===== config.mk =====
export PLATFORM = ihp-sg13g2
export DESIGN_NAME = qspi_flash_ctrl
export DESIGN_NICKNAME = d
export VERILOG_FILES = /design/src/rtl/qspi_flash_ctrl_pkg.sv /design/src/rtl/qspi_flash_ctrl_sck_gen.sv /design/src/rtl/qspi_flash_ctrl.sv
export SDC_FILE = /design/constraint.sdc
export NUM_CORES = 1
export LEC_CHECK = 0
export BUFFER_PORTS_ARGS = -buffer_cell sg13g2_buf_2
export CAP_MARGIN = 5
export CORE_MARGIN = 30
export CORE_UTILIZATION = 35
export CTS_BUF_LIST = sg13g2_buf_8
export CTS_CLUSTER_DIAMETER = 40
export DETAILED_ROUTE_END_ITERATION = 16
export PLACE_DENSITY = 0.54
export SLEW_MARGIN = 20
export SYNTH_ARGS = -nofsm -noshare
export SYNTH_HDL_FRONTEND = slang
export SYNTH_HIERARCHICAL = 1
export SYNTH_SLANG_ARGS = --single-unit

===== constraint.sdc =====
create_clock -name clk -period 2.44 [get_ports clk]
set_clock_uncertainty 0.1 [all_clocks]
set_input_delay 0.244 -clock clk [delete_from_list [all_inputs] [get_ports clk]]
set_output_delay 0.244 -clock clk [all_outputs]
set_load 0.01 [all_outputs]

===== src/rtl/qspi_flash_ctrl_pkg.sv =====
// Shared types, phase lengths and pin-drive helper for the quad-SPI read controller.
package qspi_flash_ctrl_pkg;

    typedef enum logic [2:0] {
        IDLE  = 3'd0,
        INST  = 3'd1,
        ADDR  = 3'd2,
        MODE  = 3'd3,
        DUMMY = 3'd4,
        DATA  = 3'd5,
        GAP   = 3'd6
    } qspi_state_t;

    localparam logic [3:0] INST_CYCLES = 4'd8;
    localparam logic [3:0] ADDR_CYCLES = 4'd8;
    localparam logic [3:0] MODE_CYCLES = 4'd2;
    localparam logic [3:0] DATA_CYCLES = 4'd8;

    localparam logic [7:0] CMD_QREAD_DEF = 8'hEB;
    localparam logic [7:0] MODE_BYTE_DEF = 8'h00;

    function automatic logic qspi_active(input qspi_state_t st);
        return (st != IDLE) && (st != GAP);
    endfunction

    // Returns {oe, dq[3:0]} for SCK period idx of phase st.
    function automatic logic [4:0] qspi_drive(input qspi_state_t st, input logic [2:0] idx,
                                              input logic [31:0] addr, input logic [7:0] cmd,
                                              input logic [7:0] mode);
        logic [7:0]  w_c;
        logic [31:0] w_a;
        logic [7:0]  w_m;
        w_c = cmd << idx;
        w_a = addr << {idx, 2'b00};
        w_m = mode << {idx[0], 2'b00};
        case (st)
            INST:    return {1'b1, 3'b000, w_c[7]};
            ADDR:    return {1'b1, w_a[31:28]};
            MODE:    return {1'b1, w_m[7:4]};
            default: return 5'b0_0000;
        endcase
    endfunction

endpackage


===== src/rtl/qspi_flash_ctrl_sck_gen.sv =====
// SCK generator: half-period counter producing a mode-0 clock and edge strobes.
module qspi_flash_ctrl_sck_gen (
    input  logic       clk,
    input  logic       nrst,
    input  logic       i_en,
    input  logic [3:0] i_half,
    output logic       o_sck,
    output logic       o_rise,
    output logic       o_fall
);

    logic [3:0] r_cnt;
    logic       r_sck;
    logic       w_tick;

    assign w_tick = i_en && (r_cnt == i_half - 4'd1);
    assign o_rise = w_tick && !r_sck;
    assign o_fall = w_tick && r_sck;
    assign o_sck  = r_sck;

    // Disabling returns SCK low immediately so CS can rise with a clean idle clock.
    always_ff @(posedge clk or negedge nrst) begin
        if (!nrst) begin
            r_cnt <= 4'd0;
            r_sck <= 1'b0;
        end else if (!i_en) begin
            r_cnt <= 4'd0;
            r_sck <= 1'b0;
        end else if (w_tick) begin
            r_cnt <= 4'd0;
            r_sck <= ~r_sck;
        end else begin
            r_cnt <= r_cnt + 4'd1;
        end
    end

endmodule


===== src/rtl/qspi_flash_ctrl.sv =====
// Quad-SPI fast-read controller shared by a fetch port and a data port via round-robin.
module qspi_flash_ctrl
    import qspi_flash_ctrl_pkg::*;
#(
    parameter logic [7:0] CMD_QREAD      = CMD_QREAD_DEF,
    parameter logic [7:0] MODE_BYTE      = MODE_BYTE_DEF,
    parameter int         DUMMY_CYCLES   = 4,
    parameter int         CS_HIGH_CYCLES = 2
) (
    input  logic        clk,
    input  logic        nrst,
    input  logic [3:0]  clk_div,
    input  logic        i_req,
    input  logic [31:0] i_addr,
    output logic        i_ready,
    input  logic        d_req,
    input  logic [31:0] d_addr,
    output logic        d_ready,
    output logic [31:0] rdata,
    output logic        busy,
    output logic        flash_cs,
    output logic        flash_sck,
    output logic [3:0]  flash_dq_o,
    output logic        flash_dq_oe,
    input  logic [3:0]  flash_dq_i,
    output logic [2:0]  dbg_state
);

    localparam logic [3:0] DUMMY_LEN = 4'(DUMMY_CYCLES);
    localparam logic [7:0] GAP_LAST  = 8'(CS_HIGH_CYCLES - 2);

    qspi_state_t r_state, w_nstate, w_phase_next;
    logic [3:0]  r_cnt, w_ncnt, w_plen;
    logic        r_done, w_ndone;
    logic [7:0]  r_gap, w_ngap;
    logic        r_gnt_d, w_gnt_d;
    logic        r_rr_d;
    logic        w_grant, w_complete;
    logic [31:0] r_addr, w_addr;
    logic [3:0]  r_n, w_n;
    logic [31:0] r_sh, r_rdata;
    logic        r_i_ready, r_d_ready, r_cs, r_oe;
    logic [3:0]  r_dq_o;
    logic [4:0]  w_drive;
    logic        w_sck, w_rise, w_fall, w_sck_en;

    assign w_n      = (clk_div == 4'd0) ? 4'd1 : clk_div;
    assign w_sck_en = qspi_active(r_state) && !r_done;

    qspi_flash_ctrl_sck_gen u_sck_gen (
        .clk    (clk),
        .nrst   (nrst),
        .i_en   (w_sck_en),
        .i_half (r_n),
        .o_sck  (w_sck),
        .o_rise (w_rise),
        .o_fall (w_fall)
    );

    always_comb begin
        w_plen       = 4'd1;
        w_phase_next = IDLE;
        case (r_state)
            INST:    begin w_plen = INST_CYCLES; w_phase_next = ADDR;  end
            ADDR:    begin w_plen = ADDR_CYCLES; w_phase_next = MODE;  end
            MODE:    begin w_plen = MODE_CYCLES; w_phase_next = DUMMY; end
            DUMMY:   begin w_plen = DUMMY_LEN;   w_phase_next = DATA;  end
            DATA:    begin w_plen = DATA_CYCLES; w_phase_next = DATA;  end
            default: begin w_plen = 4'd1;        w_phase_next = IDLE;  end
        endcase
    end

    always_comb begin
        w_nstate   = r_state;
        w_ncnt     = r_cnt;
        w_ndone    = r_done;
        w_ngap     = r_gap;
        w_gnt_d    = r_gnt_d;
        w_addr     = r_addr;
        w_grant    = 1'b0;
        w_complete = 1'b0;
        case (r_state)
            IDLE: begin
                if (i_req || d_req) begin
                    w_grant  = 1'b1;
                    w_gnt_d  = d_req && (!i_req || r_rr_d);
                    w_addr   = w_gnt_d ? d_addr : i_addr;
                    w_nstate = INST;
                    w_ncnt   = 4'd0;
                end
            end
            GAP: begin
                if (r_gap >= GAP_LAST) w_nstate = IDLE;
                else                   w_ngap   = r_gap + 8'd1;
            end
            default: begin
                // The last data nibble is taken on a rising edge; completion follows one clk later.
                if (r_done) begin
                    w_complete = 1'b1;
                    w_ndone    = 1'b0;
                    w_ngap     = 8'd0;
                    w_nstate   = (CS_HIGH_CYCLES > 1) ? GAP : IDLE;
                end else if (w_rise && (r_state == DATA) && (r_cnt == DATA_CYCLES - 4'd1)) begin
                    w_ndone = 1'b1;
                end else if (w_fall) begin
                    if (r_cnt == w_plen - 4'd1) begin
                        w_nstate = w_phase_next;
                        w_ncnt   = 4'd0;
                    end else begin
                        w_ncnt = r_cnt + 4'd1;
                    end
                end
            end
        endcase
        w_drive = qspi_drive(w_nstate, w_ncnt[2:0], w_addr, CMD_QREAD, MODE_BYTE);
    end

    always_ff @(posedge clk or negedge nrst) begin
        if (!nrst) begin
            r_state <= IDLE;
            r_cnt   <= 4'd0;
            r_done  <= 1'b0;
            r_gap   <= 8'd0;
        end else begin
            r_state <= w_nstate;
            r_cnt   <= w_ncnt;
            r_done  <= w_ndone;
            r_gap   <= w_ngap;
        end
    end

    always_ff @(posedge clk or negedge nrst) begin
        if (!nrst) begin
            r_addr    <= 32'd0;
            r_n       <= 4'd1;
            r_gnt_d   <= 1'b0;
            r_rr_d    <= 1'b1;
            r_sh      <= 32'd0;
            r_rdata   <= 32'd0;
            r_i_ready <= 1'b0;
            r_d_ready <= 1'b0;
            r_cs      <= 1'b1;
            r_oe      <= 1'b0;
            r_dq_o    <= 4'd0;
        end else begin
            if (w_grant) begin
                r_addr  <= w_addr;
                r_n     <= w_n;
                r_gnt_d <= w_gnt_d;
                r_rr_d  <= !w_gnt_d;
            end
            if (w_rise && (r_state == DATA)) r_sh <= {r_sh[27:0], flash_dq_i};
            // Nibble stream is byte0 first; reorder so byte at addr lands in [7:0].
            if (w_complete) r_rdata <= {r_sh[7:0], r_sh[15:8], r_sh[23:16], r_sh[31:24]};
            r_i_ready <= w_complete && !r_gnt_d;
            r_d_ready <= w_complete && r_gnt_d;
            r_cs      <= !qspi_active(w_nstate);
            r_oe      <= w_drive[4];
            r_dq_o    <= w_drive[3:0];
        end
    end

    assign i_ready     = r_i_ready;
    assign d_ready     = r_d_ready;
    assign rdata       = r_rdata;
    assign busy        = (r_state != IDLE);
    assign flash_cs    = r_cs;
    assign flash_sck   = w_sck;
    assign flash_dq_o  = r_dq_o;
    assign flash_dq_oe = r_oe;
    assign dbg_state   = r_state;

endmodule


==> metrics.txt, run 1 <==
# TYPE chip_impl_metric gauge
chip_impl_info{name="run_status",value="finished, violations left"} 1
chip_impl_info{name="violations",value="fanout limit"} 1
chip_impl_metric{name="drt.antenna.violating_nets",unit=""} 0
chip_impl_info{name="yosys-top-cells-area",value="dfrbpq_1 (56%), mux2_1 (22%), mux4_1 (2.1%)"} 1
chip_impl_metric{name="die_x",unit="µm"} 235
chip_impl_metric{name="die_footprint",unit="µm²"} 55300
chip_impl_metric{name="n_antenna_cell",unit=""} 0
chip_impl_metric{name="number_of_ports_placed_on_the_die_boundary",unit=""} 121
chip_impl_metric{name="drive_gt1_frac",unit=""} 0.273
chip_impl_metric{name="power_density",unit="nW/µm²"} 510
chip_impl_metric{name="worstMarginPinSlew",unit="ns"} 0.560
chip_impl_metric{name="clock-sinks",unit=""} 123
chip_impl_metric{name="dr.pass1.iters",unit=""} 4
chip_impl_metric{name="die_span_in_y",unit="µm"} 235
chip_impl_metric{name="p_leak",unit="nW"} 1170
chip_impl_metric{name="final_hold_viols",unit=""} 0
chip_impl_metric{name="first_pass_grt_wire_length",unit="µm"} 33800
chip_impl_metric{name="placement_rows",unit=""} 46
chip_impl_metric{name="port_buffers",unit=""} 120
chip_impl_metric{name="detailroute.via_count",unit=""} 4210
chip_impl_metric{name="core",unit="µm²"} 30400
chip_impl_info{name="clock_tree.root_cell",value="buf_8"} 1
chip_impl_info{name="critical_path.startpoint_type",value="flop"} 1
chip_impl_metric{name="grt.total_usage",unit=""} 0.0548
chip_impl_metric{name="period_minus_slack",unit="ns"} 2.24
chip_impl_metric{name="fanout_violations",unit=""} 1
chip_impl_metric{name="place_hpwl",unit="µm"} 17700
chip_impl_metric{name="synth_largest_type_area_fraction",unit=""} 0.561
chip_impl_info{name="grt_setup_unrepaired",value="no"} 1
chip_impl_metric{name="globalRoute.totalOverflow",unit=""} 0
chip_impl_metric{name="sw_frac_of_total",unit=""} 0.201
chip_impl_metric{name="first_global_vias",unit=""} 4731
chip_impl_metric{name="maxSlewViolCount",unit=""} 0
chip_impl_metric{name="routed_wire_length_per_instance",unit="µm"} 33.0
chip_impl_metric{name="share_clk_of_total_power",unit=""} 0.319
chip_impl_metric{name="critical_path_peak_fanout",unit=""} 8
chip_impl_metric{name="routed_wl",unit="µm"} 22600
chip_impl_metric{name="drt_iter0_markers",unit=""} 131
chip_impl_metric{name="syn-num-nets",unit=""} 556
chip_impl_metric{name="slew_headroom",unit=""} 0.776
chip_impl_metric{name="timing.final.setup_violations",unit=""} 0
chip_impl_metric{name="nWellTaps",unit=""} 0
chip_impl_metric{name="power_frac_comb",unit=""} 0.178
chip_impl_metric{name="period_share",unit=""} 0.917
chip_impl_metric{name="crit_required",unit="ns"} 2.51
chip_impl_info{name="critPathKind",value="reg2reg"} 1
chip_impl_metric{name="drc",unit=""} 0
chip_impl_info{name="critPathCaptureType",value="flop"} 1
chip_impl_metric{name="clockBufferDepth",unit=""} 3
chip_impl_metric{name="sequential_to_total_area_share_from_yosys_stat",unit=""} 0.561
chip_impl_metric{name="post-place-ws",unit="ns"} 0.163
chip_impl_metric{name="cts.htree.levels",unit=""} 5
chip_impl_metric{name="yosys_reg_bits",unit=""} 123
chip_impl_metric{name="fmaxAchievable",unit="GHz"} 0.447
chip_impl_info{name="cts_tree",value="done"} 1
chip_impl_metric{name="cp_data_arrival_time",unit="ns"} 2.31
chip_impl_metric{name="ir_drop",unit="V"} 0.00834
chip_impl_metric{name="final_critical_path_setup_slack",unit="ns"} 0.202
chip_impl_metric{name="rd_place_congestion",unit=""} 0.557
chip_impl_metric{name="net_switching_power",unit="W"} 0.00135
chip_impl_metric{name="clk-insertion-delay-late",unit="ns"} 0.30
chip_impl_metric{name="multi_input_comb_area",unit="µm²"} 4250
chip_impl_metric{name="synth_cells",unit=""} 480
chip_impl_metric{name="antenna_violations_before_repair",unit=""} 0
chip_impl_metric{name="clock_slew_at_the_register_clock_pins_of_the_worst_setup_and_hold_paths",unit="ns"} 0.02
chip_impl_metric{name="sequentialPowerShare",unit=""} 0.504
chip_impl_metric{name="internal_power",unit="W"} 0.00536
chip_impl_metric{name="final.fill_count",unit=""} 1792
chip_impl_metric{name="cts_buffers",unit=""} 49
chip_impl_metric{name="syn2layout_area_growth",unit="%"} 22.6
chip_impl_metric{name="yosys_warnings",unit=""} 4
chip_impl_info{name="min-delay-path-class",value="in2reg"} 1
chip_impl_metric{name="cap_viol_max_count",unit=""} 0
chip_impl_metric{name="initial_utilization",unit=""} 0.353
chip_impl_metric{name="sequential_cell_area",unit="µm²"} 6030
chip_impl_metric{name="syn-cell-area",unit="µm²"} 10700
chip_impl_info{name="netlist.top_cell.by_area",value="dfrbpq_1"} 1
chip_impl_metric{name="drt_via_density",unit=""} 6.15
chip_impl_metric{name="finalSetupTns",unit="ns"} 0
chip_impl_metric{name="fin_worst_hold_slack",unit="ns"} 0.0426
chip_impl_metric{name="largest_net_degree_at_the_start_of_global_routing",unit=""} 17
chip_impl_metric{name="nets",unit=""} 757
chip_impl_metric{name="synthDistinctLibCells",unit=""} 33
chip_impl_metric{name="syn_avg_cell_area",unit="µm²"} 22.4
cells in the final DEF (no fill, tap or decap):
master,count
buf_2,132
mux2_1,131
dfrbpq_1,123
buf_1,51
buf_8,49
inv_1,27
nand2_1,21
o21ai_1,16
a21oi_1,14
and2_1,12
nor3_1,11
nor2_1,11
nand3_1,10
a221oi_1,10
a21o_1,7
nand2b_1,6
xnor2_1,6
mux4_1,6
and3_1,5
or2_1,5
xor2_1,4
nor2b_1,4
a22oi_1,4
or3_1,4
nand4_1,3
nor4_1,3
nand3b_1,2
nor2_2,2
nor3_2,2
nor2b_2,1
and4_1,1
inv_4,1
registers in the layout (all words and copies together) (netlist names), 3 cells and up:
| signal | flops |
|---|---|
| rdata | 32 |
| dbg_state | 3 |
| r_cnt | 4 |
| flash_dq_o | 4 |
| u_sck_gen/r_cnt | 4 |
| r_sh | 32 |
| r_addr | 32 |
| r_n | 4 |
path summary, 6_finish.rpt:
kind	start	endpoint	slack, ns	depth (start not counted)
max	r_n[0]	flash_dq_o[2]	0.20	12
min	flash_dq_i[1]	r_sh[1]	0.04	2
max reg2reg	r_n[0]	flash_dq_o[2]	0.20	12
min reg2reg	r_gnt_d	i_ready	0.17	1
max in group asynchronous	nrst	rdata[13]	1.44	4
min in group asynchronous	nrst	r_addr[27]	0.08	1
metrics by stage:
stage               power [W]  area (µm²)  std cells   util
floorplan             0.00426       10700        480      -
global placement      0.00457       11900        626  0.393
detailed placement    0.00458       11900        626  0.393
CTS                   0.00674       13100        680  0.432
global route          0.00699       13200        684  0.433
finish                0.00671       13200        684  0.433
final cells by class:
cell class,instances,area share
Sequential cell,123,0.458
Multi-Input combinational cell,301,0.323
Timing Repair Buffer,183,0.119
Clock buffer,49,0.0878
Inverter,23,0.00993
Clock inverter,5,0.00207
cell usage after synthesis (all sizes together):
cell / number
a21oi: 14
o21ai: 16
nor2b: 5
buf: 33
xor2: 4
nor2: 13
and3: 5
nor4: 3
or2: 5
inv: 23
nand3: 10
a221oi: 10
nor3: 13
a21o: 7
xnor2: 6
and4: 1
mux4: 6
mux2: 131
nand3b: 2
nand2: 21
a22oi: 4
or3: 4
and2: 12
dfrbpq: 123
nand4: 3
nand2b: 6
per-layer routing:
metal	vias up	GRT usage	routed length [µm]
Metal2	1930	0.124	10900
Metal5	-	0	0
Metal4	0	0	388
Metal3	64	0.0977	11300
Metal1	2216	-	-
cell families (layout without fill, tap and decap cells):
family / after synthesis / count (layout) / share of synthesized area
muxes: 137 / 137 / 0.243
DFF: 123 / 123 / 0.561
and+or+nand+nor: 103 / 103 / 0.0882
buffers and inverters: 56 / 260 / 0.0433
AOI/OAI and AO/OA: 51 / 51 / 0.0512
xor gates and xnor gates: 10 / 10 / 0.0135
worst max-delay path, stage by stage (launching register included):
cell and delay, ns:
dfrbpq_1 0.17, inv_1 0.08, or2_1 0.13, or3_1 0.13, a221oi_1 0.22, and3_1 0.25
nor2_2 0.08, or2_1 0.14, a221oi_1 0.29, inv_4 0.15, mux4_1 0.24, nand2_1 0.06
a21oi_1 0.07
timing repair:
item,CTS,global route
setup buffers,0,4
resized for setup,0,1
setup endpoints to repair,0,4
hold buffers,0,0
power groups by stage:
| stage | combinational (W) | sequential [W] | clock [W] |
|---|---|---|---|
| final | 0.00119 | 0.00338 | 0.00214 |
| after global routing | 0.00131 | 0.00341 | 0.00227 |
| after CTS | 0.00118 | 0.00339 | 0.00217 |
| after detailed placement | 0.00119 | 0.00339 | 0 |
| after global placement | 0.00117 | 0.00339 | 0 |
| after floorplan | 0.000908 | 0.00336 | 0 |
No activity file was read; power rests on OpenSTA's default activity.
==> inputs of run 2 (changes only) <==
--- a/config.mk
+++ b/config.mk
@@ -7,13 +7,14 @@
 export LEC_CHECK = 0
 export BUFFER_PORTS_ARGS = -buffer_cell sg13g2_buf_2
 export CAP_MARGIN = 5
+export CELL_PAD_IN_SITES_DETAIL_PLACEMENT = 0
+export CELL_PAD_IN_SITES_GLOBAL_PLACEMENT = 2
 export CORE_MARGIN = 30
 export CORE_UTILIZATION = 35
 export CTS_BUF_LIST = sg13g2_buf_8
 export CTS_CLUSTER_DIAMETER = 40
 export DETAILED_ROUTE_END_ITERATION = 16
-export PLACE_DENSITY = 0.54
-export SLEW_MARGIN = 20
+export PLACE_DENSITY = 0.72
 export SYNTH_ARGS = -nofsm -noshare
 export SYNTH_HDL_FRONTEND = slang
 export SYNTH_HIERARCHICAL = 1
==> run 2 against run 1 <==
The flow still finishes with violations (fanout limit). Total power increased by 0.71%. Clock power about the same. Design area increased by 0.80%. Utilization increased by 0.35 points. Largest cell class unchanged.
==> metrics.txt, run 2 (synthesized netlist as in run 1, its figures left out) <==
# TYPE chip_impl_metric gauge
chip_impl_metric{name="internal_power",unit="W"} 0.00538
chip_impl_metric{name="cap_viol_max_count",unit=""} 0
chip_impl_metric{name="first_global_vias",unit=""} 4678
chip_impl_metric{name="period_minus_slack",unit="ns"} 2.28
chip_impl_metric{name="fin_area",unit="µm²"} 13300
chip_impl_metric{name="drt.antenna.violating_nets",unit=""} 0
chip_impl_metric{name="die_span_in_y",unit="µm"} 235
chip_impl_metric{name="share_clk_of_total_power",unit=""} 0.318
chip_impl_metric{name="worstMarginPinSlew",unit="ns"} 0.507
chip_impl_metric{name="drt_iter0_markers",unit=""} 139
chip_impl_info{name="cts_tree",value="done"} 1
chip_impl_info{name="crit-reg2reg-capture",value="flash_dq_o[0]"} 1
chip_impl_metric{name="r2r_slack",unit="ns"} 0.16
chip_impl_metric{name="globalRoute.totalOverflow",unit=""} 0
chip_impl_metric{name="routed_wl",unit="µm"} 22400
chip_impl_metric{name="drive_gt1_frac",unit=""} 0.260
chip_impl_info{name="cpMaxStageDelayCell",value="dfrbpq_1"} 1
chip_impl_info{name="min-delay-path-class",value="in2reg"} 1
chip_impl_info{name="violations",value="fanout limit"} 1
chip_impl_metric{name="nets",unit=""} 769
chip_impl_metric{name="rd_place_congestion",unit=""} 0.562
chip_impl_metric{name="cts_hold_repair.buffers",unit=""} 0
chip_impl_metric{name="worst_hold_stages",unit=""} 2
chip_impl_metric{name="net_switching_power",unit="W"} 0.00138
chip_impl_metric{name="drt_via_density",unit=""} 6.09
chip_impl_metric{name="cts_buffers",unit=""} 49
chip_impl_info{name="clock_tree.root_cell",value="buf_8"} 1
chip_impl_metric{name="final.fill_count",unit=""} 1806
chip_impl_metric{name="sequentialPowerShare",unit=""} 0.500
chip_impl_metric{name="power_frac_comb",unit=""} 0.183
chip_impl_info{name="crit_chain",value="xor2_1, o21ai_1, inv_1, inv_1, nor2_1, and2_1, nand4_1, nor3_1, a221oi_1, buf_2, inv_4, buf_1, a221oi_1, nor4_1, or3_1"} 1
chip_impl_info{name="launch_point_of_the_worst_path",value="dbg_state[1]"} 1
chip_impl_metric{name="reg2regPathDepth",unit=""} 15
chip_impl_metric{name="syn2layout_area_growth",unit="%"} 23.6
chip_impl_metric{name="grt.total_usage",unit=""} 0.0543
chip_impl_metric{name="placement_rows",unit=""} 46
chip_impl_metric{name="detailroute.via_count",unit=""} 4242
chip_impl_metric{name="port_buffers",unit=""} 120
chip_impl_info{name="worst_path_dominant_cell_family",value="simple AND/OR/NAND/NOR gates"} 1
chip_impl_metric{name="placed_cell_area",unit="µm²"} 12000
chip_impl_metric{name="slew_headroom",unit=""} 0.798
chip_impl_metric{name="ir_drop",unit="V"} 0.00558
chip_impl_metric{name="drc",unit=""} 0
chip_impl_metric{name="cp_data_arrival_time",unit="ns"} 2.36
chip_impl_info{name="layout.cells.most_common_list",value="mux2_1 (131), buf_2 (124), dfrbpq_1 (123)"} 1
chip_impl_metric{name="routed_wire_length_per_instance",unit="µm"} 32.2
chip_impl_metric{name="power_density",unit="nW/µm²"} 510
chip_impl_info{name="critical_path.startpoint_type",value="flop"} 1
chip_impl_metric{name="final_hold_viols",unit=""} 0
chip_impl_metric{name="cts.htree.levels",unit=""} 5
chip_impl_info{name="run_status",value="finished, violations left"} 1
chip_impl_metric{name="antenna_violations_before_repair",unit=""} 0
chip_impl_metric{name="largest_net_degree_at_the_start_of_global_routing",unit=""} 17
chip_impl_metric{name="p_leak",unit="nW"} 1160
chip_impl_metric{name="n_antenna_cell",unit=""} 0
chip_impl_metric{name="critical_path_buffers_and_inverters",unit=""} 5
chip_impl_metric{name="critical_path_peak_fanout",unit=""} 8
chip_impl_info{name="worst_r2r_startpoint",value="dbg_state[1]"} 1
chip_impl_metric{name="maxSlewViolCount",unit=""} 0
chip_impl_metric{name="fmaxAchievable",unit="GHz"} 0.438
chip_impl_metric{name="initial_utilization",unit=""} 0.353
chip_impl_metric{name="place_hpwl",unit="µm"} 17700
chip_impl_metric{name="die_footprint",unit="µm²"} 55300
chip_impl_metric{name="first_pass_grt_wire_length",unit="µm"} 33500
chip_impl_metric{name="crit_required",unit="ns"} 2.52
chip_impl_metric{name="finalSetupTns",unit="ns"} 0
chip_impl_metric{name="number_of_ports_placed_on_the_die_boundary",unit=""} 121
chip_impl_metric{name="dr.pass1.iters",unit=""} 6
chip_impl_metric{name="nWellTaps",unit=""} 0
chip_impl_metric{name="period_share",unit=""} 0.936
chip_impl_info{name="worstHoldStart",value="flash_dq_i[2]"} 1
chip_impl_metric{name="sw_frac_of_total",unit=""} 0.203
chip_impl_metric{name="die_x",unit="µm"} 235
chip_impl_info{name="critPathKind",value="reg2reg"} 1
chip_impl_metric{name="clk-insertion-delay-late",unit="ns"} 0.30
chip_impl_info{name="endpoint_of_the_worst_hold_path",value="r_sh[2]"} 1
chip_impl_metric{name="core",unit="µm²"} 30400
chip_impl_metric{name="clockBufferDepth",unit=""} 3
chip_impl_metric{name="timing.final.setup_violations",unit=""} 0
chip_impl_metric{name="cpPeakStageDelay",unit="ns"} 0.26
chip_impl_metric{name="clock_slew_at_the_register_clock_pins_of_the_worst_setup_and_hold_paths",unit="ns"} 0.02
chip_impl_info{name="critPathCaptureType",value="flop"} 1
chip_impl_info{name="layout_commonest_cell",value="mux2_1"} 1
chip_impl_metric{name="clock-sinks",unit=""} 123
chip_impl_metric{name="fanout_violations",unit=""} 1
==> run 2: repair_timing <==
item | 4_1_cts | 5_1_grt
pin swaps | 1 | 4
hold endpoints to repair | 0 | 0
gates resized for setup | 0 | 2
setup buffers | 2 | 7
endpoints found under the setup margin | 1 | 6
==> run 2: worst max-delay path by stage <==
stage,to,slack [ns],cells past startpoint
2_1_floorplan,flash_dq_o[1],0.30,15
3_3_place_gp,flash_dq_o[0],0.09,13
3_5_place_dp,flash_dq_o[0],-0.005,13
4_1_cts,flash_dq_o[1],0.07,12
5_1_grt,flash_dq_o[0],-0.01,15
6_report,flash_dq_o[0],0.16,15
==> run 2: cell type report <==
type                    instances  area [µm²]  area share
inverters                      23         131     0.00985
clock inverters                 5        27.2     0.00205
repair buffers                195        1670       0.126
flip-flops and latches        123        6030       0.454
multi-input cells             301        4250       0.321
clock buffers                  49        1160      0.0871
==> run 2: power groups by stage <==
stage                     registers [W]  logic (W)  clock network [W]
after CTS                       0.00338    0.00121            0.00217
after detailed placement        0.00340    0.00120                  0
after floorplan                 0.00336   0.000908                  0
final                           0.00338    0.00124            0.00215
after global placement          0.00340    0.00118                  0
after global routing            0.00341    0.00136            0.00227
==> run 2: layer usage <==
metal	routed length (µm)	track usage	share of wire	vias up
Metal1	-	-	-	2236
Metal2	11200	0.125	0.50	1951
Metal3	10900	0.0950	0.49	55
Metal4	324	0	0.014	0
Metal5	0	0	0	-
==> run 2: metrics by stage <==
stage / utilization / hold slack [ns] / power [W] / instances / setup WS, ns
2_1_floorplan: - / 0.144 / 0.00426 / 480 / 0.301
3_3_place_gp: 0.395 / 0.187 / 0.00458 / 633 / 0.0925
3_5_place_dp: 0.395 / 0.188 / 0.00460 / 633 / -0.00527
4_1_cts: 0.435 / 0.0208 / 0.00676 / 689 / 0.0724
5_1_grt: 0.437 / 0.0111 / 0.00704 / 696 / -0.0119
6_report: 0.437 / 0.0384 / 0.00676 / 696 / 0.156
==> run 2: worst reg2reg max path, stage delays in order, from the launching register on <==
cell      delay [ns]
dfrbpq_1        0.26
xor2_1          0.19
o21ai_1         0.11
inv_1           0.06
inv_1           0.08
nor2_1          0.11
and2_1          0.13
nand4_1         0.17
nor3_1          0.18
a221oi_1        0.07
buf_2           0.12
inv_4           0.09
buf_1           0.12
a221oi_1        0.09
nor4_1          0.17
or3_1           0.12
==> inputs of run 3 (changes only) <==
--- a/config.mk
+++ b/config.mk
@@ -15,6 +15,7 @@
 export CTS_CLUSTER_DIAMETER = 40
 export DETAILED_ROUTE_END_ITERATION = 16
 export PLACE_DENSITY = 0.72
+export SETUP_SLACK_MARGIN = 0.5
 export SYNTH_ARGS = -nofsm -noshare
 export SYNTH_HDL_FRONTEND = slang
 export SYNTH_HIERARCHICAL = 1
==> constraint.sdc (replaced) <==
create_clock -name clk -period 2.5 [get_ports clk]
set_clock_uncertainty 0.1 [all_clocks]
set_input_delay 0.25 -clock clk [delete_from_list [all_inputs] [get_ports clk]]
set_output_delay 0.25 -clock clk [all_outputs]
set_load 0.01 [all_outputs]
==> run 3 against run 2 <==
The flow still finishes with violations (fanout limit). Combinational power rose by 6%. Sequential power fell by 2%. Sequential share of layout area fell by 1.2 points. Critical path depth fell by 1. Hold slack improved by 0.0021 ns. Critical path type unchanged.
==> metrics.txt, run 3 (synthesized netlist as in run 1, its figures left out) <==
# TYPE chip_impl_metric gauge
chip_impl_metric{name="crit_required",unit="ns"} 2.58
chip_impl_metric{name="timing.final.setup_violations",unit=""} 0
chip_impl_metric{name="rd_place_congestion",unit=""} 0.550
chip_impl_metric{name="power_density",unit="nW/µm²"} 493
chip_impl_info{name="critPathKind",value="reg2reg"} 1
chip_impl_metric{name="finalSetupTns",unit="ns"} 0
chip_impl_metric{name="routed_wl",unit="µm"} 23300
chip_impl_metric{name="globalRoute.totalOverflow",unit=""} 0
chip_impl_metric{name="detail_route.wirelength.metal2",unit="µm"} 12600
chip_impl_metric{name="first_global_vias",unit=""} 4763
chip_impl_metric{name="detailroute.via_count",unit=""} 4370
chip_impl_metric{name="die_x",unit="µm"} 235
chip_impl_metric{name="final.fill_count",unit=""} 1770
chip_impl_metric{name="drt_iter0_markers",unit=""} 158
chip_impl_metric{name="slew_headroom",unit=""} 0.845
chip_impl_metric{name="maxSlewViolCount",unit=""} 0
chip_impl_info{name="clock_tree.root_cell",value="buf_8"} 1
chip_impl_info{name="cpMaxStageDelayCell",value="a221oi_1"} 1
chip_impl_metric{name="wl_metal3",unit="µm"} 10500
chip_impl_info{name="critPathCaptureType",value="flop"} 1
chip_impl_info{name="layout_commonest_cell",value="buf_2"} 1
chip_impl_info{name="layout.cells.most_common_list",value="buf_2 (134), mux2_1 (131), dfrbpq_1 (120)"} 1
chip_impl_metric{name="clock-sinks",unit=""} 123
chip_impl_metric{name="dr.pass1.iters",unit=""} 4
chip_impl_metric{name="cpPeakStageDelay",unit="ns"} 0.20
chip_impl_metric{name="final_critical_path_setup_slack",unit="ns"} 0.367
chip_impl_metric{name="cp_data_arrival_time",unit="ns"} 2.22
chip_impl_metric{name="cap_viol_max_count",unit=""} 0
chip_impl_metric{name="port_buffers",unit=""} 120
chip_impl_metric{name="cell_count_along_the_critical_path",unit=""} 14
chip_impl_metric{name="cts.htree.levels",unit=""} 5
chip_impl_metric{name="fmaxAchievable",unit="GHz"} 0.469
chip_impl_metric{name="nWellTaps",unit=""} 0
chip_impl_metric{name="routed_wire_length_per_instance",unit="µm"} 32.2
chip_impl_info{name="min-delay-path-class",value="in2reg"} 1
chip_impl_metric{name="cts_hold_repair.buffers",unit=""} 0
chip_impl_metric{name="cts_buffers",unit=""} 49
chip_impl_metric{name="p_leak",unit="nW"} 1140
chip_impl_metric{name="n_antenna_cell",unit=""} 0
chip_impl_info{name="grt_setup_unrepaired",value="yes"} 1
chip_impl_metric{name="syn2layout_area_growth",unit="%"} 27.1
chip_impl_info{name="crit_chain",value="inv_2, or2_1, or3_1, a221oi_1, buf_2, and2_2, nand4_1, nor3_2, a221oi_1, buf_2, buf_1, a221oi_1, nor4_2, or3_1"} 1
chip_impl_metric{name="drt.antenna.violating_nets",unit=""} 0
chip_impl_metric{name="worst_hold_stages",unit=""} 2
chip_impl_info{name="maxUsedRoutingLayer",value="Metal4"} 1
chip_impl_metric{name="die_footprint",unit="µm²"} 55300
chip_impl_metric{name="clk-insertion-delay-late",unit="ns"} 0.30
chip_impl_metric{name="core",unit="µm²"} 30400
chip_impl_metric{name="clockBufferDepth",unit=""} 3
chip_impl_metric{name="initial_utilization",unit=""} 0.353
chip_impl_metric{name="period_minus_slack",unit="ns"} 2.13
chip_impl_metric{name="post-place-ws",unit="ns"} 0.197
chip_impl_metric{name="critical_path_peak_fanout",unit=""} 6
chip_impl_metric{name="fanout_violations",unit=""} 1
chip_impl_info{name="violations",value="fanout limit"} 1
chip_impl_metric{name="drc",unit=""} 0
chip_impl_metric{name="place_hpwl",unit="µm"} 17600
chip_impl_metric{name="die_span_in_y",unit="µm"} 235
chip_impl_info{name="critical_path.startpoint_type",value="flop"} 1
chip_impl_info{name="cts_tree",value="done"} 1
chip_impl_metric{name="drt_via_density",unit=""} 6.04
chip_impl_metric{name="final_hold_viols",unit=""} 0
chip_impl_metric{name="ir_drop",unit="V"} 0.00588
chip_impl_metric{name="grt.total_usage",unit=""} 0.0561
chip_impl_metric{name="worstMarginPinSlew",unit="ns"} 0.389
chip_impl_metric{name="number_of_ports_placed_on_the_die_boundary",unit=""} 121
chip_impl_metric{name="period_share",unit=""} 0.853
chip_impl_metric{name="nets",unit=""} 797
chip_impl_metric{name="placement_rows",unit=""} 46
chip_impl_metric{name="first_pass_grt_wire_length",unit="µm"} 34600
chip_impl_info{name="worst_path_most_repeated_cell",value="a221oi_1"} 1
chip_impl_metric{name="drive_gt1_frac",unit=""} 0.302
chip_impl_info{name="worst_path_dominant_cell_family",value="simple AND/OR/NAND/NOR gates"} 1
chip_impl_metric{name="p_total",unit="W"} 0.00673
chip_impl_info{name="run_status",value="finished, violations left"} 1
chip_impl_metric{name="metal4RoutedLength",unit="µm"} 286
chip_impl_metric{name="clock_slew_at_the_register_clock_pins_of_the_worst_setup_and_hold_paths",unit="ns"} 0.02
chip_impl_metric{name="largest_net_degree_at_the_start_of_global_routing",unit=""} 17
chip_impl_metric{name="critical_path_buffers_and_inverters",unit=""} 4
chip_impl_metric{name="antenna_violations_before_repair",unit=""} 0
chip_impl_metric{name="reg2regPathDepth",unit=""} 14
chip_impl_metric{name="finalCoreUtilization",unit=""} 0.449
[run 3: changes by cell type in the layout (fill, tap and decap cells not counted), moves of 4 or more]
cell	change
buf_1	+12
buf_2	+10
inv_1	-4
inv_2	+4
[run 3: area by class of cell]
class	instances	area, µm²	area share
Sequential cell	123	6030	0.442
Multi-Input combinational cell	301	4330	0.317
Timing Repair Buffer	223	1970	0.144
Clock buffer	49	1160	0.0847
Inverter	23	145	0.0106
Clock inverter	5	27.2	0.00199
[run 3: stage by stage]
stage	std cells	cell area (µm²)	hold slack [ns]
detailed placement	623	11900	0.172
global route	724	13700	0.00759
floorplan	480	10800	0.144
CTS	705	13400	0.0166
finish	724	13700	0.0406
global placement	623	11900	0.168
[run 3: worst paths after layout]
| kind | from | to | slack, ns |
|---|---|---|---|
| worst max-delay path | r_n[0] | flash_dq_o[0] | 0.37 |
| worst min-delay path | flash_dq_i[2] | r_sh[2] | 0.04 |
| worst max register to register | r_n[0] | flash_dq_o[0] | 0.37 |
| worst min register to register | r_gnt_d | i_ready | 0.18 |
| max in group asynchronous | nrst | r_addr[20] | 1.49 |
| min in group asynchronous | nrst | flash_dq_oe | 0.12 |
[run 3: per-layer routing]
metal	up-vias	global-route usage
Metal5	-	0
Metal4	0	0
Metal3	60	0.0917
Metal2	2010	0.138
Metal1	2300	-
[run 3: where the power goes]
part	total, W	switching (W)	internal [W]
sequential	0.00331	0.000124	0.00318
combinational	0.00132	0.000605	0.000718
clock	0.00210	0.000666	0.00144
total	0.00673	0.00139	0.00533
[run 3: what timing repair did]
action                                  CTS  global route
gates resized for setup                  15            23
pin swaps                                16            19
setup buffers                            28            19
endpoints found under the setup margin   14            24
